This run uses the ASAP7 PDK with modified .lib files. The gates' delay, capacitance and power values were changed, so the results differ from those of the original ASAP7. The other PDK files (.lef, .gds, wire RC) are unchanged.

**src/rtl/lsu_mem_ctrl.sv**
```systemverilog
// Multi-cycle load/store unit: sizes, aligns and traps core accesses, then
// drives a valid/ready data-memory port with variable read latency and a bus timeout.
module lsu_mem_ctrl #(
  parameter int unsigned ADDR_W         = 32,
  parameter int unsigned TIMEOUT_CYCLES = 16
) (
  input  logic              i_clk,
  input  logic              i_rst_n,
  input  logic              i_req_valid,
  output logic              o_req_ready,
  input  logic              i_req_we,
  input  logic [2:0]        i_req_funct3,
  input  logic [ADDR_W-1:0] i_req_addr,
  input  logic [31:0]       i_req_wdata,
  output logic              o_rsp_valid,
  output logic [31:0]       o_rsp_rdata,
  output logic              o_rsp_trap,
  output logic [2:0]        o_rsp_cause,
  output logic              o_busy,
  output logic              o_mem_valid,
  input  logic              i_mem_ready,
  output logic [ADDR_W-1:0] o_mem_addr,
  output logic              o_mem_ren,
  output logic              o_mem_wen,
  output logic [31:0]       o_mem_wdata,
  output logic [3:0]        o_mem_mask,
  input  logic              i_mem_rvalid,
  input  logic [31:0]       i_mem_rdata
);

  localparam int unsigned CNT_W   = (TIMEOUT_CYCLES > 1) ? $clog2(TIMEOUT_CYCLES) : 1;
  localparam int unsigned TO_LAST = (TIMEOUT_CYCLES > 0) ? TIMEOUT_CYCLES - 1 : 0;

  localparam logic [2:0] CAUSE_NONE    = 3'd0;
  localparam logic [2:0] CAUSE_LD_MIS  = 3'd1;
  localparam logic [2:0] CAUSE_ST_MIS  = 3'd2;
  localparam logic [2:0] CAUSE_TIMEOUT = 3'd3;
  localparam logic [2:0] CAUSE_ILLEGAL = 3'd4;

  typedef enum logic [1:0] {IDLE, ISSUE, WAIT, DONE} state_e;

  state_e            state_q, state_d;
  logic              we_q, we_d;
  logic [2:0]        funct3_q, funct3_d;
  logic [ADDR_W-1:0] addr_q, addr_d;
  logic [31:0]       wdata_q, wdata_d;
  logic [31:0]       rword_q, rword_d;
  logic [2:0]        cause_q, cause_d;
  logic [CNT_W-1:0]  cnt_q, cnt_d;

  logic              reqIllegal, reqMisaligned;
  logic [1:0]        offset;
  logic [3:0]        laneMask;
  logic [31:0]       shiftedRdata, loadData;

  // funct3[1:0] is the access size (0 byte, 1 half, 2 word); bit 2 selects zero extension.
  assign reqIllegal    = (i_req_funct3 == 3'b011) || (i_req_funct3[2:1] == 2'b11) ||
                         (i_req_we && i_req_funct3[2]);
  assign reqMisaligned = ((i_req_funct3[1:0] == 2'b01) && i_req_addr[0]) ||
                         ((i_req_funct3[1:0] == 2'b10) && (i_req_addr[1:0] != 2'b00));

  assign offset       = addr_q[1:0];
  assign shiftedRdata = rword_q >> {offset, 3'b000};

  always_comb begin
    laneMask = 4'b1111;
    loadData = shiftedRdata;
    case (funct3_q[1:0])
      2'b00:   laneMask = 4'b0001 << offset;
      2'b01:   laneMask = offset[1] ? 4'b1100 : 4'b0011;
      default: laneMask = 4'b1111;
    endcase
    case (funct3_q)
      3'b000:  loadData = {{24{shiftedRdata[7]}}, shiftedRdata[7:0]};
      3'b001:  loadData = {{16{shiftedRdata[15]}}, shiftedRdata[15:0]};
      3'b100:  loadData = {24'd0, shiftedRdata[7:0]};
      3'b101:  loadData = {16'd0, shiftedRdata[15:0]};
      default: loadData = shiftedRdata;
    endcase
  end

  always_comb begin
    state_d     = state_q;
    we_d        = we_q;
    funct3_d    = funct3_q;
    addr_d      = addr_q;
    wdata_d     = wdata_q;
    rword_d     = rword_q;
    cause_d     = cause_q;
    cnt_d       = cnt_q;
    o_req_ready = 1'b0;
    o_busy      = 1'b1;
    o_rsp_valid = 1'b0;
    o_rsp_rdata = '0;
    o_rsp_trap  = 1'b0;
    o_rsp_cause = CAUSE_NONE;
    o_mem_valid = 1'b0;
    o_mem_addr  = '0;
    o_mem_ren   = 1'b0;
    o_mem_wen   = 1'b0;
    o_mem_wdata = '0;
    o_mem_mask  = '0;

    case (state_q)
      IDLE: begin
        o_req_ready = 1'b1;
        o_busy      = 1'b0;
        if (i_req_valid) begin
          we_d     = i_req_we;
          funct3_d = i_req_funct3;
          addr_d   = i_req_addr;
          wdata_d  = i_req_wdata;
          cnt_d    = '0;
          cause_d  = CAUSE_NONE;
          if (reqIllegal) begin
            cause_d = CAUSE_ILLEGAL;
            state_d = DONE;
          end else if (reqMisaligned) begin
            cause_d = i_req_we ? CAUSE_ST_MIS : CAUSE_LD_MIS;
            state_d = DONE;
          end else begin
            state_d = ISSUE;
          end
        end
      end

      ISSUE: begin
        o_mem_valid = 1'b1;
        o_mem_addr  = {addr_q[ADDR_W-1:2], 2'b00};
        o_mem_ren   = ~we_q;
        o_mem_wen   = we_q;
        o_mem_wdata = wdata_q << {offset, 3'b000};
        o_mem_mask  = laneMask;
        if (i_mem_ready) begin
          if (we_q) begin
            state_d = DONE;
          end else if (i_mem_rvalid) begin
            rword_d = i_mem_rdata;
            state_d = DONE;
          end else begin
            state_d = WAIT;
          end
        end else if ((TIMEOUT_CYCLES != 0) && (cnt_q == CNT_W'(TO_LAST))) begin
          cause_d = CAUSE_TIMEOUT;
          state_d = DONE;
        end else begin
          cnt_d = cnt_q + CNT_W'(1);
        end
      end

      // An accepted read must complete, so there is no timeout here.
      WAIT: begin
        if (i_mem_rvalid) begin
          rword_d = i_mem_rdata;
          state_d = DONE;
        end
      end

      DONE: begin
        o_rsp_valid = 1'b1;
        o_rsp_trap  = (cause_q != CAUSE_NONE);
        o_rsp_cause = cause_q;
        o_rsp_rdata = (!we_q && (cause_q == CAUSE_NONE)) ? loadData : 32'd0;
        state_d     = IDLE;
      end

      default: state_d = IDLE;
    endcase
  end

  always_ff @(posedge i_clk or negedge i_rst_n) begin
    if (!i_rst_n) begin
      state_q  <= IDLE;
      we_q     <= 1'b0;
      funct3_q <= '0;
      addr_q   <= '0;
      wdata_q  <= '0;
      rword_q  <= '0;
      cause_q  <= CAUSE_NONE;
      cnt_q    <= '0;
    end else begin
      state_q  <= state_d;
      we_q     <= we_d;
      funct3_q <= funct3_d;
      addr_q   <= addr_d;
      wdata_q  <= wdata_d;
      rword_q  <= rword_d;
      cause_q  <= cause_d;
      cnt_q    <= cnt_d;
    end
  end

endmodule
```
**config.mk**
```make
export PLATFORM = asap7
export DESIGN_NAME = lsu_mem_ctrl
export DESIGN_NICKNAME = d
export VERILOG_FILES = /design/src/rtl/lsu_mem_ctrl.sv
export SDC_FILE = /design/constraint.sdc
export NUM_CORES = 1
export LEC_CHECK = 0
export ABC_AREA = 1
export ABC_CLOCK_PERIOD_IN_PS = 230
export BUFFER_PORTS_ARGS = -buffer_cell BUFx2_ASAP7_75t_R
export CAP_MARGIN = 20
export CORE_UTILIZATION = 57
export CORNER = TC
export CTS_BUF_LIST = BUFx4_ASAP7_75t_R BUFx8_ASAP7_75t_R
export CTS_CLUSTER_DIAMETER = 5
export DETAILED_ROUTE_END_ITERATION = 10
export GPL_ROUTABILITY_DRIVEN = 0
export PLACE_DENSITY = 0.82
export SLEW_MARGIN = 5
export SYNTH_ARGS = -nofsm -noshare
export SYNTH_HDL_FRONTEND = slang
export SYNTH_SLANG_ARGS = --single-unit
export TC_NLDM_LIB_FILES = /design/modified/asap7sc7p5t_AO_RVT_TT_nldm_211120.lib /design/modified/asap7sc7p5t_INVBUF_RVT_TT_nldm_220122.lib /design/modified/asap7sc7p5t_OA_RVT_TT_nldm_211120.lib /design/modified/asap7sc7p5t_SIMPLE_RVT_TT_nldm_211120.lib /design/modified/asap7sc7p5t_SEQ_RVT_TT_nldm_220123.lib
```
**constraint.sdc**
```tcl
# times in ps, capacitances in fF
create_clock -name i_clk -period 230 [get_ports i_clk]
set_input_delay 34.5 -clock i_clk [delete_from_list [all_inputs] [get_ports i_clk]]
set_output_delay 34.5 -clock i_clk [all_outputs]
set_load 1 [all_outputs]
```
**asap7_excerpts/config.mk**
```make
# Some lines of asap7/config.mk
# The design's config.mk overrides what is set with ?=.
export DONT_USE_CELLS          = *x1p*_ASAP7* *xp*_ASAP7*
export DONT_USE_CELLS          += SDF* ICG*
export MIN_ROUTING_LAYER       ?= M2
export MIN_CLK_ROUTING_LAYER   ?= M4
export MAX_ROUTING_LAYER       ?= M7
```
**asap7_excerpts/tech.lef**
```lef
# Some lines of asap7/lef/asap7_tech_1x_201209.lef
LAYER M2
  TYPE ROUTING ;
  DIRECTION HORIZONTAL ;
  WIDTH 0.018 ;
  PITCH 0.045 0.036 ;
END M2
LAYER M3
  TYPE ROUTING ;
  DIRECTION VERTICAL ;
  PITCH 0.036 ;
  WIDTH 0.018 ;
END M3
LAYER M4
  TYPE ROUTING ;
  DIRECTION HORIZONTAL ;
  PITCH 0.048 ;
  WIDTH 0.024 ;
END M4
LAYER M5
  TYPE ROUTING ;
  DIRECTION VERTICAL ;
  PITCH 0.048 ;
  WIDTH 0.024 ;
END M5
LAYER M6
  TYPE ROUTING ;
  DIRECTION HORIZONTAL ;
  PITCH 0.064 ;
  WIDTH 0.032 ;
END M6
LAYER M7
  TYPE ROUTING ;
  DIRECTION VERTICAL ;
  PITCH 0.064 ;
  WIDTH 0.032 ;
  TYPE ROUTING ;
  DIRECTION VERTICAL ;
END M7
# Some lines of asap7/lef/asap7sc7p5t_28_R_1x_220121a.lef
SITE asap7sc7p5t
  CLASS CORE ;
  SIZE 0.054 BY 0.270 ;
END asap7sc7p5t
```
**asap7_excerpts/setRC.tcl**
```tcl
# Some lines of asap7/setRC.tcl
# Resistance in kohm and capacitance in fF, per um of wire. Final timing uses extracted values instead.
set_layer_rc -layer M2 -resistance 4.62311E-02 -capacitance 1.84542E-01
set_layer_rc -layer M3 -resistance 3.63251E-02 -capacitance 1.53955E-01
set_layer_rc -layer M4 -resistance 2.03083E-02 -capacitance 1.89434E-01
set_layer_rc -layer M5 -resistance 1.93005E-02 -capacitance 1.71593E-01
set_layer_rc -layer M6 -resistance 1.18619E-02 -capacitance 1.76146E-01
set_layer_rc -layer M7 -resistance 1.25311E-02 -capacitance 1.47030E-01
set_wire_rc -signal -resistance 3.23151E-02 -capacitance 1.73323E-01
set_wire_rc -clock -resistance 5.13971E-02 -capacitance 1.44549E-01
```
**asap7_excerpts/modified/cells.lib**
```liberty
/* Modified .lib (not the original ASAP7 values) */
/* An excerpt, not the whole library; the values are the modified ones that the flow read. Cells:
   for some kinds of gate, the type with the most instances after synthesis (run 1). Some cells of
   the worst setup path after synthesis (run 1) are included. Delay tables are given for some arcs
   of that path, cut to the rows and columns near its slews and loads. Further tables are examples,
   with their first few index points only. All files have the units and conditions of the first.
   Everything else is left out. */
/* /design/modified/asap7sc7p5t_AO_RVT_TT_nldm_211120.lib (modified) */
library (asap7sc7p5t_AO_RVT_TT_nldm_211120) {
  delay_model : table_lookup;
  capacitive_load_unit (1,ff);
  leakage_power_unit : "1pW";
  time_unit : "1ps";
  voltage_unit : "1V";
  nom_voltage : 0.7;
  lu_table_template (delay_template_7x7_x1) {
    variable_1 : input_net_transition;
    variable_2 : total_output_net_capacitance;
  }
  cell (AO21x1_ASAP7_75t_R) {
    area : 0.08748;
    leakage_power () {
      value : 75.2265;
    }
    pin (Y) {
      direction : output;
      function : "(A1 * A2) + (B)";
      timing () {
        related_pin : "A1";
        timing_sense : positive_unate;
        timing_type : combinational;
        cell_rise (delay_template_7x7_x1) {
          index_1 ("5, 10");
          index_2 ("0.72, 1.44");
          values ( \
            "18.0065, 21.5407", \
            "19.203, 22.7355" \
          );
        }
      }
    }
    pin (A1) {
      direction : input;
      capacitance : 0.417019;
      rise_capacitance : 0.417019;
      fall_capacitance : 0.410609;
    }
    pin (A2) {
      direction : input;
      capacitance : 0.427515;
      rise_capacitance : 0.427515;
      fall_capacitance : 0.427207;
    }
    pin (B) {
      direction : input;
      capacitance : 0.428053;
      rise_capacitance : 0.423382;
      fall_capacitance : 0.428053;
    }
  }
}
/* /design/modified/asap7sc7p5t_INVBUF_RVT_TT_nldm_220122.lib (modified) */
library (asap7sc7p5t_INVBUF_RVT_TT_nldm_211120) {
  lu_table_template (delay_template_7x7_x1) {
    variable_1 : input_net_transition;
    variable_2 : total_output_net_capacitance;
  }
  power_lut_template (power_template_7x7_x1) {
    variable_1 : input_transition_time;
    variable_2 : total_output_net_capacitance;
  }
  cell (BUFx2_ASAP7_75t_R) {
    area : 0.0729;
    leakage_power () {
      value : 120.055;
    }
    pin (Y) {
      direction : output;
      function : "A";
      timing () {
        related_pin : "A";
        timing_sense : positive_unate;
        timing_type : combinational;
        cell_rise (delay_template_7x7_x1) {
          index_1 ("5, 10, 20, 40");
          index_2 ("2.88, 5.76, 11.52");
          values ( \
            "16.1908, 20.9678, 30.1131", \
            "17.5564, 22.4209, 31.5118", \
            "20.1569, 24.9127, 34.0015", \
            "24.5216, 29.3271, 38.4548" \
          );
        }
      }
      internal_power () {
        related_pin : "A";
        rise_power (power_template_7x7_x1) {
          index_1 ("5, 10");
          index_2 ("1.44, 2.88, 5.76");
          values ( \
            "0.172055, 0.180283, 0.187713", \
            "0.168447, 0.175991, 0.184405" \
          );
        }
      }
    }
    pin (A) {
      direction : input;
      capacitance : 0.550307;
      rise_capacitance : 0.550307;
      fall_capacitance : 0.550257;
    }
  }
  cell (INVx1_ASAP7_75t_R) {
    area : 0.04374;
    leakage_power () {
      value : 42.4618;
    }
    pin (Y) {
      direction : output;
      function : "!A";
      timing () {
        related_pin : "A";
        timing_sense : negative_unate;
        timing_type : combinational;
        cell_fall (delay_template_7x7_x1) {
          index_1 ("5, 10, 20, 40");
          index_2 ("1.44, 2.88, 5.76, 11.52");
          values ( \
            "4.70188, 7.32374, 12.5573, 23.0399", \
            "5.68938, 8.30861, 13.5236, 23.9462", \
            "7.48961, 10.305, 15.5103, 25.9834", \
            "9.98066, 13.7666, 19.6274, 30.0468" \
          );
        }
      }
    }
    pin (A) {
      direction : input;
      capacitance : 0.508341;
      rise_capacitance : 0.508341;
      fall_capacitance : 0.508111;
    }
  }
}
/* /design/modified/asap7sc7p5t_OA_RVT_TT_nldm_211120.lib (modified) */
library (asap7sc7p5t_OA_RVT_TT_nldm_211120) {
  lu_table_template (delay_template_7x7_x1) {
    variable_1 : input_net_transition;
    variable_2 : total_output_net_capacitance;
  }
  cell (OA21x2_ASAP7_75t_R) {
    area : 0.10206;
    leakage_power () {
      value : 234.725;
    }
    pin (Y) {
      direction : output;
      function : "(A1 * B) + (A2 * B)";
      timing () {
        related_pin : "A1";
        timing_sense : positive_unate;
        timing_type : combinational;
        cell_rise (delay_template_7x7_x1) {
          index_1 ("5, 10");
          index_2 ("1.44, 2.88");
          values ( \
            "19.5625, 22.9828", \
            "20.973, 24.391" \
          );
        }
      }
    }
    pin (A1) {
      direction : input;
      capacitance : 0.499216;
      rise_capacitance : 0.49243;
      fall_capacitance : 0.499216;
    }
    pin (A2) {
      direction : input;
      capacitance : 0.526402;
      rise_capacitance : 0.525532;
      fall_capacitance : 0.526402;
    }
    pin (B) {
      direction : input;
      capacitance : 0.515389;
      rise_capacitance : 0.515389;
      fall_capacitance : 0.5086;
    }
  }
}
/* /design/modified/asap7sc7p5t_SIMPLE_RVT_TT_nldm_211120.lib (modified) */
library (asap7sc7p5t_SIMPLE_RVT_TT_nldm_211120) {
  lu_table_template (delay_template_7x7_x1) {
    variable_1 : input_net_transition;
    variable_2 : total_output_net_capacitance;
  }
  power_lut_template (power_template_7x7_x1) {
    variable_1 : input_transition_time;
    variable_2 : total_output_net_capacitance;
  }
  cell (AND2x2_ASAP7_75t_R) {
    area : 0.08748;
    leakage_power () {
      value : 152.782;
    }
    pin (Y) {
      direction : output;
      function : "(A * B)";
      timing () {
        related_pin : "A";
        timing_sense : positive_unate;
        timing_type : combinational;
        cell_rise (delay_template_7x7_x1) {
          index_1 ("5, 10");
          index_2 ("1.44, 2.88");
          values ( \
            "17.6594, 20.9158", \
            "18.7602, 22.0068" \
          );
        }
      }
    }
    pin (A) {
      direction : input;
      capacitance : 0.439827;
      rise_capacitance : 0.439827;
      fall_capacitance : 0.427794;
    }
    pin (B) {
      direction : input;
      capacitance : 0.478953;
      rise_capacitance : 0.478683;
      fall_capacitance : 0.478953;
    }
  }
  cell (NAND3x1_ASAP7_75t_R) {
    area : 0.16038;
    leakage_power () {
      value : 77.2108;
    }
    pin (Y) {
      direction : output;
      function : "(!A) + (!B) + (!C)";
      timing () {
        related_pin : "A";
        timing_sense : negative_unate;
        timing_type : combinational;
        cell_rise (delay_template_7x7_x1) {
          index_1 ("5, 10, 20");
          index_2 ("0.72, 1.44");
          values ( \
            "10.2056, 13.5576", \
            "11.9262, 15.2973", \
            "15.449, 18.9438" \
          );
        }
      }
    }
    pin (A) {
      direction : input;
      capacitance : 1.02193;
      rise_capacitance : 1.02107;
      fall_capacitance : 1.02193;
    }
    pin (B) {
      direction : input;
      capacitance : 0.995661;
      rise_capacitance : 0.995661;
      fall_capacitance : 0.953664;
    }
    pin (C) {
      direction : input;
      capacitance : 0.95432;
      rise_capacitance : 0.95432;
      fall_capacitance : 0.908358;
    }
  }
  cell (NOR2x1_ASAP7_75t_R) {
    area : 0.08748;
    leakage_power () {
      value : 55.8027;
    }
    pin (Y) {
      direction : output;
      function : "(!A * !B)";
      internal_power () {
        related_pin : "B";
        rise_power (power_template_7x7_x1) {
          index_1 ("5, 10");
          index_2 ("0.72, 1.44");
          values ( \
            "0.19615, 0.199994", \
            "0.189931, 0.195846" \
          );
        }
      }
    }
    pin (A) {
      direction : input;
      capacitance : 0.730993;
      rise_capacitance : 0.703532;
      fall_capacitance : 0.730993;
    }
    pin (B) {
      direction : input;
      capacitance : 0.742541;
      rise_capacitance : 0.742541;
      fall_capacitance : 0.740738;
    }
  }
  cell (NOR3x1_ASAP7_75t_R) {
    area : 0.16038;
    pin (Y) {
      direction : output;
      function : "(!A * !B * !C)";
      timing () {
        related_pin : "A";
        timing_sense : negative_unate;
        timing_type : combinational;
        cell_fall (delay_template_7x7_x1) {
          index_1 ("10, 20");
          index_2 ("0.72, 1.44, 2.88, 5.76");
          values ( \
            "6.14652, 7.63734, 10.5914, 16.3442", \
            "7.8429, 9.66858, 12.6626, 18.3473" \
          );
        }
      }
      timing () {
        related_pin : "B";
        timing_sense : negative_unate;
        timing_type : combinational;
        cell_rise (delay_template_7x7_x1) {
          index_1 ("10, 20");
          index_2 ("5.76, 11.52");
          values ( \
            "19.6839, 33.2816", \
            "21.3146, 34.9171" \
          );
        }
      }
    }
    pin (A) {
      direction : input;
      capacitance : 0.960563;
      rise_capacitance : 0.960563;
      fall_capacitance : 0.958315;
    }
    pin (B) {
      direction : input;
      capacitance : 0.933093;
      rise_capacitance : 0.895688;
      fall_capacitance : 0.933093;
    }
    pin (C) {
      direction : input;
      capacitance : 0.901696;
      rise_capacitance : 0.860341;
      fall_capacitance : 0.901696;
    }
  }
  cell (TIEHIx1_ASAP7_75t_R) {
    area : 0.04374;
    leakage_power () {
      value : 0.806686;
    }
    pin (H) {
      direction : output;
      function : "1";
    }
  }
  cell (XNOR2x2_ASAP7_75t_R) {
    area : 0.16038;
    leakage_power () {
      value : 163.211;
    }
    pin (Y) {
      direction : output;
      function : "(A * B) + (!A * !B)";
      timing () {
        related_pin : "A";
        timing_sense : positive_unate;
        timing_type : combinational;
        when : "B";
        cell_rise (delay_template_7x7_x1) {
          index_1 ("5, 10, 20");
          index_2 ("1.44, 2.88");
          values ( \
            "19.2159, 22.4589", \
            "20.2291, 23.4716", \
            "22.2018, 25.4336" \
          );
        }
      }
    }
    pin (A) {
      direction : input;
      capacitance : 0.943475;
      rise_capacitance : 0.939341;
      fall_capacitance : 0.943475;
    }
    pin (B) {
      direction : input;
      capacitance : 0.912138;
      rise_capacitance : 0.912138;
      fall_capacitance : 0.810697;
    }
  }
}
/* /design/modified/asap7sc7p5t_SEQ_RVT_TT_nldm_220123.lib (modified) */
library (asap7sc7p5t_SEQ_RVT_TT_nldm_220123) {
  lu_table_template (delay_template_7x7) {
    variable_1 : input_net_transition;
    variable_2 : total_output_net_capacitance;
  }
  power_lut_template (passive_power_template_7x1) {
    variable_1 : input_transition_time;
  }
  cell (DFFASRHQNx1_ASAP7_75t_R) {
    area : 0.37908;
    leakage_power () {
      value : 204.874;
    }
    pin (QN) {
      direction : output;
      function : "IQN";
      timing () {
        related_pin : "CLK";
        timing_sense : non_unate;
        timing_type : rising_edge;
        cell_rise (delay_template_7x7) {
          index_1 ("5, 10");
          index_2 ("0.72, 1.44");
          values ( \
            "41.5417, 45.7428", \
            "42.9387, 47.1384" \
          );
        }
      }
    }
    pin (CLK) {
      direction : input;
      capacitance : 0.36569;
      rise_capacitance : 0.36569;
      fall_capacitance : 0.364266;
      internal_power () {
        when : "(!D * !RESETN * !SETN * !QN)";
        rise_power (passive_power_template_7x1) {
          index_1 ("5, 10, 20");
          values ( \
            "0.352458, 0.348623, 0.342181" \
          );
        }
      }
    }
    pin (D) {
      direction : input;
      capacitance : 0.443726;
      rise_capacitance : 0.443726;
      fall_capacitance : 0.441416;
    }
    pin (RESETN) {
      direction : input;
      capacitance : 0.584434;
      rise_capacitance : 0.584434;
      fall_capacitance : 0.582486;
    }
    pin (SETN) {
      direction : input;
      capacitance : 0.852766;
      rise_capacitance : 0.85102;
      fall_capacitance : 0.852766;
    }
    ff (IQN,IQNN) {
      clear : "!SETN";
      clocked_on : "CLK";
      next_state : "!D";
      preset : "!RESETN";
    }
  }
}
```
(results with the modified .lib)
## Cells and area after synthesis (run 1), for the excerpt's cell types

Cells by type:

| cell | number | area of all instances (µm²) |
|---|---|---|
| NOR2x1 | 392 | 34.292 |
| BUFx2 | 118 | 8.602 |
| DFFASRHQNx1 | 109 | 41.320 |
| INVx1 | 98 | 4.287 |
| AO21x1 | 85 | 7.436 |
| NOR3x1 | 54 | 8.661 |
| OA21x2 | 18 | 1.837 |
| AND2x2 | 13 | 1.137 |
| NAND3x1 | 1 | 0.160 |
| XNOR2x2 | 1 | 0.160 |
| TIEHIx1 | 1 | 0.044 |
| other types (12) | 69 | 8.719 |
| total | 959 | 116.655 |

## Worst setup path after synthesis (run 1), arc by arc

No wires, ideal clock.

| launch | value |
|---|---|
| kind | register -> output |
| launch clock arrival | 0.0 ps |

Arc by arc:

| cell | pins | edges | input transition (ps) | output load (fF) | cell delay (ps) |
|---|---|---|---|---|---|
| DFFASRHQNx1 | CLK to QN | rise to rise | 0.0 | 0.55 | 39.2 |
| BUFx2 | A to Y | rise to rise | 14.1 | 4.54 | 21.4 |
| INVx1 | A to Y | rise to fall | 18.8 | 3.87 | 11.9 |
| NOR2x1 | B to Y | fall to rise | 16.2 | 1.45 | 8.8 |
| NOR3x1 | A to Y | rise to fall | 11.5 | 1.87 | 8.8 |
| NOR3x1 | B to Y | fall to rise | 13.9 | 6.41 | 21.8 |
| NOR2x1 | B to Y | rise to fall | 37.4 | 0.51 | 8.2 |
| INVx1 | A to Y | fall to rise | 8.0 | 5.10 | 14.2 |
| BUFx3 | A to Y | rise to rise | 26.2 | 7.43 | 24.4 |
| NOR2x1 | B to Y | rise to fall | 20.6 | 0.74 | 7.1 |
| NOR2x1 | B to Y | fall to rise | 6.9 | 1.00 | 6.0 |

| end of the path | value |
|---|---|
| data arrival time | 171.8 ps |
| data required time | 195.5 ps |
| slack | 23.7 ps |

(results with the modified .lib)
==> summary.md, run 1 <==
| Metric | Value |
|---|---|
| H-tree depth | 3 |
| Sequential share of power | 33.7% |
| Syn Std Cell Area | about 120 um^2 |
| Num CTS Buffers | 9 |
| Post-DP HPWL | approximately 1.8 mm |
| Area grow syn2layout | 28.17% |
| Switching power | about 1.8 mW |
| Status | complete, but fails checks |
| Drt initial violations | 240 |
| Remaining DRCs | 0 |
| Final Hold Slack | 3.355 ps |
| Synth area leaders | DFFASRHQNx1, NOR2x1, NOR3x1, BUFx2, AO21x1 |
| Diode count | 0 |
| Die ar. | 265.9 um^2 |
| Final period util | 111.6% |
| GRT Residual Overflow | 0 |
| Final slew viol count | 0 |
| Simple-gate share of the synthesized area | 39.28% |
| Worst Path Arrival | around 220 ps |
| CTS Root Buffer Type | BUFx4 |
| Synth area leader | DFFASRHQNx1 |
| Post-synthesis cell count | approximately 960 |
| Clk pwr share | roughly 5.9% |
| Post-synthesis adder-cell area fraction | 0% |
| Setup violators final | 63 |
| Critical path launch point type | register |
| Max-cap violation count | 0 |
| Syn. warnings | 1 |
| FF-to-FF setup slack | 6 ps |
| First-pass GRT wire length | 4.163 mm |
| CTS Sinks | about 110 |
| Vias | a little over 9000 |
| DR pass1 iterations | 4 |
| Hold Fails Final Rpt | 0 |
| Nets@finish | ~1400 |
| Port bufs | between 200 and 250 |
| Worst Hold Depth | 2 |
| CTS tree | done |
| Post-synth top cells | NOR2x1, BUFx2, DFFASRHQNx1 |
| Worst reg2reg endpoint | addr_q[25]$_DFFE_PN0P_ |
| Pint | 2.623 mW |
| Worst hold path class | in2reg |
| Reg-to-Reg Start | state_q[0]$_DFFE_PN0P_ |
| Vias in the first global route | ~8400 |
| Clock transition at the registers of the reported paths | 23 ps |
| Synth async-reset ratio | 100.0% |
| Sw Ratio | 40.25% |
| Syn Area/Cell | between 0.1 and 0.15 um^2 |
| Critical Path RT | 196 ps |
| Starting Density | about 58% |
| Largest net degree at the start of global routing | 75 |
| Post-synthesis compound-gate area fraction | about an eighth |
| DR vias/cell | about 6.4 |
| Main combinational cell family by area after synthesis | simple AND/OR/NAND/NOR gates |
| Maximum buffer depth of the clock tree | 2 |
| Number of synthesized register bits | 109 |
| Skew-Pair Late Insertion Delay | about 52 ps |
| Post-synthesis sequential area ratio | a little over a third |
| Worst-margin pin slew | 96.11 ps |
| RSZ-0062 raised after global routing | yes |
| Die span in y | about 16 um |
| Aggregate negative setup slack | -1099 ps |
| Failing checks | setup timing |
| Power, Total | approximately 4.4 mW |
| Final WS setup | -26.64 ps |
| Gate power share | roughly 61% |
| Synth top area share | approximately 35% |
| Fin Clk Skew | between 4 and 5 ps |
| Worst setup EP type | output port |
| Slew HR | between 60% and 70% |
| Placed insts | between 1000 and 1500 |
| Antenna-violating nets left | 0 |
| Share of post-route cells with drive strength above 1 | between 30% and 40% |
| Finished Layout Cells | about 1400 |
| Hold_sp | i_req_funct3[2] |
| XOR/XNOR Fraction of Synth Area | 0.2750% |
| GRT Total Usage | 12.17% |
| Final WL | about 2.7 mm |
| Cell variety after synth | 23 |
| Post-layout minimum cycle time | ~260 ps |
| Worst ir drop on vdd | just over 9 mV |
| Leakage | between 80 and 90 nW |
| IO Pins | roughly 220 |
| PwrDens | 29360 mW/mm^2 |
| Mean routed wirelength per cell | 1.892 um |
| Die Wd | roughly 16 um |
| Most frequent cell after synthesis | NOR2x1 |
| R2R cell count | 5 |
| Core Area | ~200 um^2 |
| Top_reg_cell synth | DFFASRHQNx1 |
| Max Clk Rate | roughly 3.9 GHz |
| Crit Path Max Fanout | 10 |
| Std-Cell Rows | 52 |
| Setup CP Type | reg2out |
| Hold Path Sink | funct3_q[2]$_DFFE_PN0P_ |
repair_timing:
action / in CTS / in global routing
setup buffers: 23 / 6
gates cloned: 12 / 2
hold endpoints to repair: 99 / 14
hold buffers: 77 / 14
pin swaps: 26 / 6
setup endpoints to repair: 99 / 100
gates resized for setup: 94 / 21
through the flow:
step	setup WS, ps	util (%)	cell area [um^2]
after floorplan	23.70	-	121.4
after global placement	13.45	66.78	133.7
after detailed placement	5.994	66.78	133.7
after CTS	-23.68	73.34	146.8
after global routing	-35.62	74.70	149.5
final	-26.64	74.70	149.5
power by group through the flow:
stage | clock [mW] | combinational [mW] | sequential, mW
finish | 0.257 | 2.66 | 1.48
global route | 0.272 | 2.79 | 1.49
CTS | 0.255 | 2.55 | 1.48
detailed placement | 0 | 2.21 | 1.50
global placement | 0 | 2.18 | 1.50
floorplan | 0 | 2.00 | 1.46
logic make-up (layout without fill, tap and decap cells):
| kind of cell | count (synthesis) | count (layout) |
|---|---|---|
| flops | 109 | 109 |
| xor+xnor | 2 | 2 |
| simple gates | 476 | 476 |
| compound gates | 141 | 141 |
| buf+inv | 229 | 486 |
| other cells | 2 | 111 |
flip-flops by register name, summed over array words and instances, names as in the netlist:
register	flops
rword_q	32
we_q	1
cause_q	3
cnt_q	4
funct3_q	3
state_q	2
wdata_q	32
addr_q	32
worst max-delay path, stage by stage, from the launching register on:
cell         delay [ps]
DFFASRHQNx1          51
BUFx6f               20
BUFx3                15
BUFx6f               14
BUFx12f              15
NOR2x1                7
AOI21x1               8
OA21x2               23
BUFx2                15
layer usage:
| layer | GRT usage [%] | wire [um] |
|---|---|---|
| M7 | 0 | 0 |
| M2 | 26.49 | 884 |
| M3 | 24.67 | 1324 |
| M5 | 3.600 | 103 |
| M4 | 4.921 | 391 |
| M6 | 0 | 0 |
cells in the final DEF (no fill, tap or decap):
cell,Yosys,routed
AO21x1,85,85
INVx1,98,92
INVx2,1,4
NOR3x1,54,54
NOR2x2,3,12
TIELOx1,1,2
INVx3,0,5
TIEHIx1,1,109
BUFx2,118,269
AND3x4,0,1
BUFx3,10,65
DFFASRHQNx1,109,109
BUFx4f,2,3
AND3x2,0,1
INVx4,0,4
INVx6,0,2
NAND3x2,0,1
AND2x4,0,1
NAND2x1,1,1
XOR2x2,1,1
BUFx6f,0,19
NOR2x1,392,383
BUFx4,0,9
XNOR2x2,1,1
BUFx12f,0,11
BUFx24,0,1
AOI21x1,10,10
OAI22x1,2,2
BUFx10,0,2
AND2x2,13,12
OA21x2,18,18
AND3x1,12,10
OA211x2,4,4
AOI211x1,22,22
worst max-delay path by stage:
stage                     startpoint               to  slack [ps]  cells past startpoint
6_report       addr_q[0]$_DFFE_PN0P_  o_mem_wdata[22]         -27                      8
3_5_place_dp   addr_q[1]$_DFFE_PN0P_  o_rsp_rdata[19]           6                      8
4_1_cts        addr_q[0]$_DFFE_PN0P_   o_rsp_rdata[4]         -24                      9
3_3_place_gp   addr_q[1]$_DFFE_PN0P_  o_rsp_rdata[25]          13                      8
2_1_floorplan  addr_q[0]$_DFFE_PN0P_  o_rsp_rdata[20]          24                     10
5_1_grt        addr_q[0]$_DFFE_PN0P_   o_rsp_rdata[3]         -36                      9
layout make-up:
cell class | instances | area, um^2
Clock buffer | 9 | 0.9185
Clock inverter | 7 | 0.5832
Fill cell | 984 | 50.64
Inverter | 99 | 4.534
Multi-Input combinational cell | 619 | 62.04
Sequential cell | 109 | 41.32
Tap cell | 104 | 3.033
Tie cell | 111 | 4.855
Timing Repair Buffer | 370 | 32.15
Timing Repair inverter | 1 | 0.08748
Note: power is estimated with default switching activity, not from simulation.
==> inputs of run 2 (changes only) <==
CAP_MARGIN = 5   (was 20)
CTS_CLUSTER_SIZE = 16   (was not set)
RECOVER_POWER = 100   (was not set)
(results with the modified .lib)
==> run 2 against run 1 <==
Effect of this change:
- the run still ends with setup timing unresolved
- utilization fell by 0.33 points
- worst hold slack about the same
- highest routed layer unchanged
- maximum frequency is essentially flat
- critical path type unchanged
- critical endpoint unchanged
- combinational power about the same
==> summary.md, run 2 (synthesis gave the netlist of run 1 again) <==
| Metric | Value |
|---|---|
| Critical Path RT | 196 ps (about the same) |
| Diode count | 0 (unchanged) |
| Top flop regs | addr_q x32, rword_q x32, wdata_q x32 |
| Final WS setup | -26.68 ps (-0.04190 ps) |
| DR pass1 iterations | 4 (unchanged) |
| Skew-Pair Late Insertion Delay | 52 ps (about the same) |
| IO Pins | 215 (unchanged) |
| Status | complete, but fails checks |
| Gate power share | 60.3% (-0.2 points) |
| DP Worst Slack | 5.994 ps (unchanged) |
| Hold Fails Final Rpt | 0 (unchanged) |
| Mean routed wirelength per cell | 1.893 um (about the same) |
| Port bufs | 212 (unchanged) |
| Max-cap violation count | 0 (unchanged) |
| Final slew viol count | 0 (unchanged) |
| Finished Layout Cells | 1429 (unchanged) |
| Die ar. | 265.9 um^2 (unchanged) |
| Hold_sp | i_req_funct3[2] |
| Std-Cell Rows | 52 (unchanged) |
| Setup CP Type | reg2out |
| First-pass GRT wire length | 4.163 mm (unchanged) |
| Core Area | 200.2 um^2 (unchanged) |
| Final period util | 111.6% (about the same) |
| Sw Ratio | 40.32% (+0.073 points) |
| Num CTS Buffers | 9 (unchanged) |
| Share of post-route cells with drive strength above 1 | 33.66% (unchanged) |
| Worst ir drop on vdd | 9.034 mV (-0.49%) |
| Worst hold path class | in2reg |
| Fin Clk Skew | 4.137 ps (-0.01110 ps) |
| Setup violators final | 128 (+100%) |
| Vias in the first global route | 8419 (unchanged) |
| Commonest non-fill, non-tap cells in the layout | NOR2x1, BUFx2, DFFASRHQNx1, TIEHIx1, INVx1 |
| DR vias/cell | 6.363 (about the same) |
| Drt initial violations | 266 (+11%) |
| Worst reg2reg endpoint | addr_q[25]$_DFFE_PN0P_ |
| Crit path from | addr_q[0]$_DFFE_PN0P_ |
| Sequential share of power | 33.8% (about the same) |
| Worst Hold Depth | 2 (unchanged) |
| GRT Total Usage | 12.17% (unchanged) |
| Multi-input gate area | 62.04 um^2 (unchanged) |
| R2R cell count | 5 (unchanged) |
| Post-DP HPWL | 1.840 mm (unchanged) |
| CTS Root Buffer Type | BUFx4 |
| Post-layout minimum cycle time | 256.7 ps (+0.04190 ps) |
| Remaining DRCs | 0 (unchanged) |
| RSZ-0062 raised after global routing | yes |
| Pint | 2.609 mW (-0.54%) |
| M2 WL | 887 um (+0.34%) |
| Maximum buffer depth of the clock tree | 2 (unchanged) |
| Register area | 41.32 um^2 (unchanged) |
| Final WL | 2.705 mm (about the same) |
| Die Wd | 16.31 um (unchanged) |
| Most common cell after layout, fill and taps aside | NOR2x1 |
| CTS Sinks | 109 (unchanged) |
| Largest net degree at the start of global routing | 75 (unchanged) |
| Max Clk Rate | 3.896 GHz (about the same) |
| GRT Residual Overflow | 0 (unchanged) |
| Worst Path Arrival | 222 ps (about the same) |
| Reg-to-Reg Start | state_q[0]$_DFFE_PN0P_ |
| Die span in y | 16.31 um (unchanged) |
| H-tree depth | 3 (unchanged) |
| Clk pwr share | 5.9% (about the same) |
| Failing checks | setup timing |
| Slew HR | 48.01% (-22 points) |
| Switching power | 1.763 mW (-0.24%) |
| Clock transition at the registers of the reported paths | 23 ps (about the same) |
| Filler instances | 988 (+0.41%) |
| Starting Density | 58.28% (unchanged) |
| Vias | 9093 (+0.055%) |
| Placed insts | 1279 (unchanged) |
| Crit Path Max Fanout | 10 (unchanged) |
| FF-to-FF setup slack | -20 ps (-26 ps) |
| Worst-margin pin slew | 166.4 ps (+70.26 ps) |
| Nets@finish | 1425 (unchanged) |
| M3 WL | 1.320 mm (-0.30%) |
| Hold Path Sink | funct3_q[2]$_DFFE_PN0P_ |
| Area grow syn2layout | 27.61% |
| Antenna-violating nets left | 0 (unchanged) |
| CTS tree | done |
| Leakage | 82.81 nW (-1.7%) |
| Critical path launch point type | register |
| Worst setup EP type | output port |
| PwrDens | 29370 mW/mm^2 (about the same) |
| DR WL M4 | 389 um (-0.51%) |
run 2: cell type report:
cell class	instances	share of cell area, %
Multi-Input combinational cell	619	41.67
Timing Repair inverter	1	0.05877
Sequential cell	109	27.76
Inverter	99	3.046
Tap cell	104	2.037
Clock buffer	9	0.6170
Clock inverter	7	0.3918
Timing Repair Buffer	370	21.16
Tie cell	111	3.262
run 2: metrics by stage:
stage / cell area [um^2] / hold WS, ps / power, mW / util, % / TNS (ps)
after global placement: 133.7 / 46.65 / 3.681 / 66.78 / 0
after global routing: 148.9 / 0.05070 / 4.536 / 74.37 / -2535
after floorplan: 121.4 / 17.36 / 3.459 / - / 0
after CTS: 146.8 / 0.02543 / 4.287 / 73.34 / -1023
after detailed placement: 133.7 / 47.55 / 3.711 / 66.78 / 0
final: 148.9 / 3.306 / 4.372 / 74.37 / -1584
run 2: timing repair:
| action | in CTS | in global routing |
|---|---|---|
| setup endpoints to repair | 99 | 100 |
| setup buffers | 23 | 6 |
| cloned | 12 | 2 |
| hold buffers | 77 | 14 |
| pin swaps | 26 | 6 |
| hold endpoints to repair | 99 | 14 |
| gates resized for setup | 94 | 21 |
run 2: power groups by stage:
stage	sequential [mW]	clock, mW	combinational (mW)
after floorplan	1.46	0	2.00
after global placement	1.50	0	2.18
after detailed placement	1.50	0	2.21
after CTS	1.48	0.255	2.55
after global routing	1.49	0.272	2.77
final	1.48	0.256	2.64
run 2: how the worst max path moves through the flow:
stage | cells after the start | slack [ps] | to
3_3_place_gp | 8 | 13 | o_rsp_rdata[25]
4_1_cts | 9 | -24 | o_rsp_rdata[4]
2_1_floorplan | 10 | 24 | o_rsp_rdata[20]
5_1_grt | 9 | -36 | o_rsp_rdata[3]
3_5_place_dp | 8 | 6 | o_rsp_rdata[19]
6_report | 8 | -27 | o_mem_wdata[22]
run 2: worst max-delay path, stage by stage, from the launching register on:
cell and delay (ps):
DFFASRHQNx1 51, BUFx6f 20, BUFx3 15, BUFx6f 14, BUFx12f 15, NOR2x1 7, AOI21x1 8, OA21x2 23
BUFx2 15
run 2: layer usage:
metal / up-vias / part of all wire [%] / track usage (%)
M4: 130 / 14 / 4.921
M5: 0 / 4.0 / 3.600
M6: 0 / 0 / 0
M3: 691 / 49 / 24.67
M7: - / 0 / 0
M2: 4777 / 33 / 26.49
M1: 3495 / - / -
==> inputs of run 3 (changes only) <==
BUFFER_PORTS_ARGS = not set   (was -buffer_cell BUFx2_ASAP7_75t_R)
CORE_UTILIZATION = 65   (was 57)
DONT_BUFFER_PORTS = 1   (was not set)
PLACE_DENSITY = 0.81   (was 0.82)
(results with the modified .lib)
==> run 3 against run 2 <==
Effect of this change:
- the run ends with slew limit, setup timing unresolved
- worst setup slack improved by 7.8 ps
- final cell count fell by 7.8%
- power fell by 0.54%
- critical path type unchanged
- largest cell class unchanged
- sequential power barely moved
- die area fell by 11%
- combinational power fell by 2%
==> summary.md, run 3 (synthesis gave the netlist of run 1 again) <==
| Metric | Value |
|---|---|
| Vias | 8717 (-4.1%) |
| Hold Fails Final Rpt | 0 (unchanged) |
| CP max-delay cell | DFFASRHQNx1 |
| Leakage | 71.03 nW (-14%) |
| Starting Density | 66.11% (+7.8 points) |
| Slew HR | -13.53% (-62 points) |
| Nets@finish | 1319 (-7.4%) |
| PwrDens | 30830 mW/mm^2 (+5.0%) |
| Critical Path RT | 196 ps (about the same) |
| Mean routed wirelength per cell | 2.041 um (+7.8%) |
| GRT Residual Overflow | 0 (unchanged) |
| Commonest non-fill, non-tap cells in the layout | NOR2x1, BUFx2, DFFASRHQNx1, TIEHIx1, INVx1 |
| Skew-Pair Late Insertion Delay | 52 ps (about the same) |
| Final slew viol count | 110 (+110) |
| Multi-input gate area | 62.75 um^2 (+1.2%) |
| Final WL | 2.688 mm (-0.63%) |
| Vias in the first global route | 7984 (-5.2%) |
| Largest net degree at the start of global routing | 110 (+47%) |
| Max Clk Rate | 4.018 GHz (+3.1%) |
| Die span in y | 15.40 um (-5.6%) |
| Power, Total | 4.348 mW (-0.54%) |
| DR vias/cell | 6.619 (+4.0%) |
| IO Pins | 215 (unchanged) |
| Most common cell after layout, fill and taps aside | NOR2x1 |
| Filler instances | 782 (-21%) |
| Crit Path Max Fanout | 8 (-2) |
| Crit-path cells | BUFx3 -> BUFx6f -> BUFx12f -> NOR2x2 -> AO21x1 -> NOR2x1 -> NOR2x1 -> NOR2x1 |
| RSZ-0062 raised after global routing | yes |
| Post-layout minimum cycle time | 248.9 ps (-7.824 ps) |
| Worst setup EP type | output port |
| Setup violators final | 104 (-19%) |
| CTS Root Buffer Type | BUFx4 |
| GRT Total Usage | 13.19% (+1.0 points) |
| Die Wd | 15.40 um (-5.6%) |
| Fin Clk Skew | 4.419 ps (+0.2816 ps) |
| Std-Cell Rows | 49 (-5.8%) |
| Port bufs | 0 (-100%) |
| Top cell by count, worst path | NOR2x1 |
| Antenna-violating nets left | 0 (unchanged) |
| Post-DP HPWL | 1.667 mm (-9.4%) |
| DR pass1 iterations | 4 (unchanged) |
| Diode count | 0 (unchanged) |
| H-tree depth | 3 (unchanged) |
| Maximum buffer depth of the clock tree | 2 (unchanged) |
| Final period util | 108.2% (-3.4 points) |
| Num CTS Buffers | 9 (unchanged) |
| Top flop regs | addr_q x32, rword_q x32, wdata_q x32 |
| CTS tree | done |
| Clock transition at the registers of the reported paths | 25 ps (+2 ps) |
| Worst Path Arrival | 214 ps (-8 ps) |
| Drt initial violations | 167 (-37%) |
| Remaining DRCs | 0 (unchanged) |
| DP Worst Slack | 20.61 ps (+14.62 ps) |
| Core Area | 176.5 um^2 (-12%) |
| Area grow syn2layout | 20.88% |
| CTS Sinks | 109 (unchanged) |
| First-pass GRT wire length | 4.122 mm (-0.98%) |
| Final WS setup | -18.86 ps (+7.824 ps) |
| Worst hold path class | in2reg |
| Failing checks | slew limit, setup timing |
| Max incr delay on CP | 52 ps (about the same) |
| Max-cap violation count | 0 (unchanged) |
| Setup CP Type | reg2out |
| Critical path launch point type | register |
| Final Util | 79.91% (+5.5 points) |
| Worst ir drop on vdd | 10.04 mV (+11%) |
| Die ar. | 237.0 um^2 (-11%) |
| Share of post-route cells with drive strength above 1 | 28.96% (-4.7 points) |
| Worst-margin pin slew | 363.3 ps (+196.9 ps) |
| Status | complete, but fails checks |
| Register area | 41.32 um^2 (unchanged) |
| Final Hold Slack | 3.617 ps (+0.3111 ps) |
run 3: power breakdown:
group	switching (mW)	leakage, nW	internal, mW
combinational	1.39	55.5	1.19
sequential	0.210	13.6	1.28
clock	0.189	1.87	0.0923
total	1.79	71.0	2.56
run 3: worst paths after layout:
| path | from | endpoint | slack (ps) | depth (start not counted) |
|---|---|---|---|---|
| max | addr_q[0]$_DFFE_PN0P_ | o_rsp_rdata[1] | -19 | 8 |
| min | i_mem_rdata[29] | rword_q[29]$_DFFE_PN0P_ | 4 | 4 |
| max reg2reg | state_q[1]$_DFFE_PN0P_ | addr_q[30]$_DFFE_PN0P_ | -15 | 4 |
| min reg2reg | rword_q[2]$_DFFE_PN0P_ | rword_q[2]$_DFFE_PN0P_ | 47 | 3 |
| max in group asynchronous | i_rst_n | wdata_q[2]$_DFFE_PN0P_ | 81 | 3 |
| min in group asynchronous | i_rst_n | cause_q[0]$_DFFE_PN0P_ | 59 | 3 |
run 3: area by class of cell:
class | instances | area share (%)
Multi-Input combinational cell | 619 | 44.50
Timing Repair inverter | 1 | 0.06203
Tie cell | 111 | 3.443
Clock buffer | 9 | 0.6514
Tap cell | 98 | 2.026
Clock inverter | 7 | 0.9615
Sequential cell | 109 | 29.30
Inverter | 99 | 3.226
Timing Repair Buffer | 264 | 15.83
run 3: per-stage QoR:
step                std cells  setup TNS (ps)  area [um^2]
floorplan                1068               0        121.4
global placement         1056               0        117.2
detailed placement       1056               0        117.2
CTS                      1291          -465.0        138.2
global route             1317           -1983        141.0
finish                   1317          -987.4        141.0
run 3: worst max-delay path, delay by kind of cell, from the launching register on:
kind / cells / cell delay, ps
compound gates: 1 / 29
buf+inv: 3 / 50
flops: 1 / 52
simple gates: 4 / 29
run 3: layer usage:
metal	wire [um]	GRT usage [%]	part of all wire, %	up-vias
M6	0	0	0	2
M5	121	4.287	4.5	2
M2	902	30.38	34	4554
M7	1	0	0.037	-
M4	353	4.255	13	134
M1	-	-	-	3283
M3	1309	25.90	49	742
run 3: what timing repair did:
item / CTS / global route
hold buffers: 194 / 14
endpoints found under the setup margin: 96 / 119
endpoints found under the hold margin: 215 / 17
pin swaps: 12 / 12
cloned: 8 / 4
setup buffers: 17 / 8
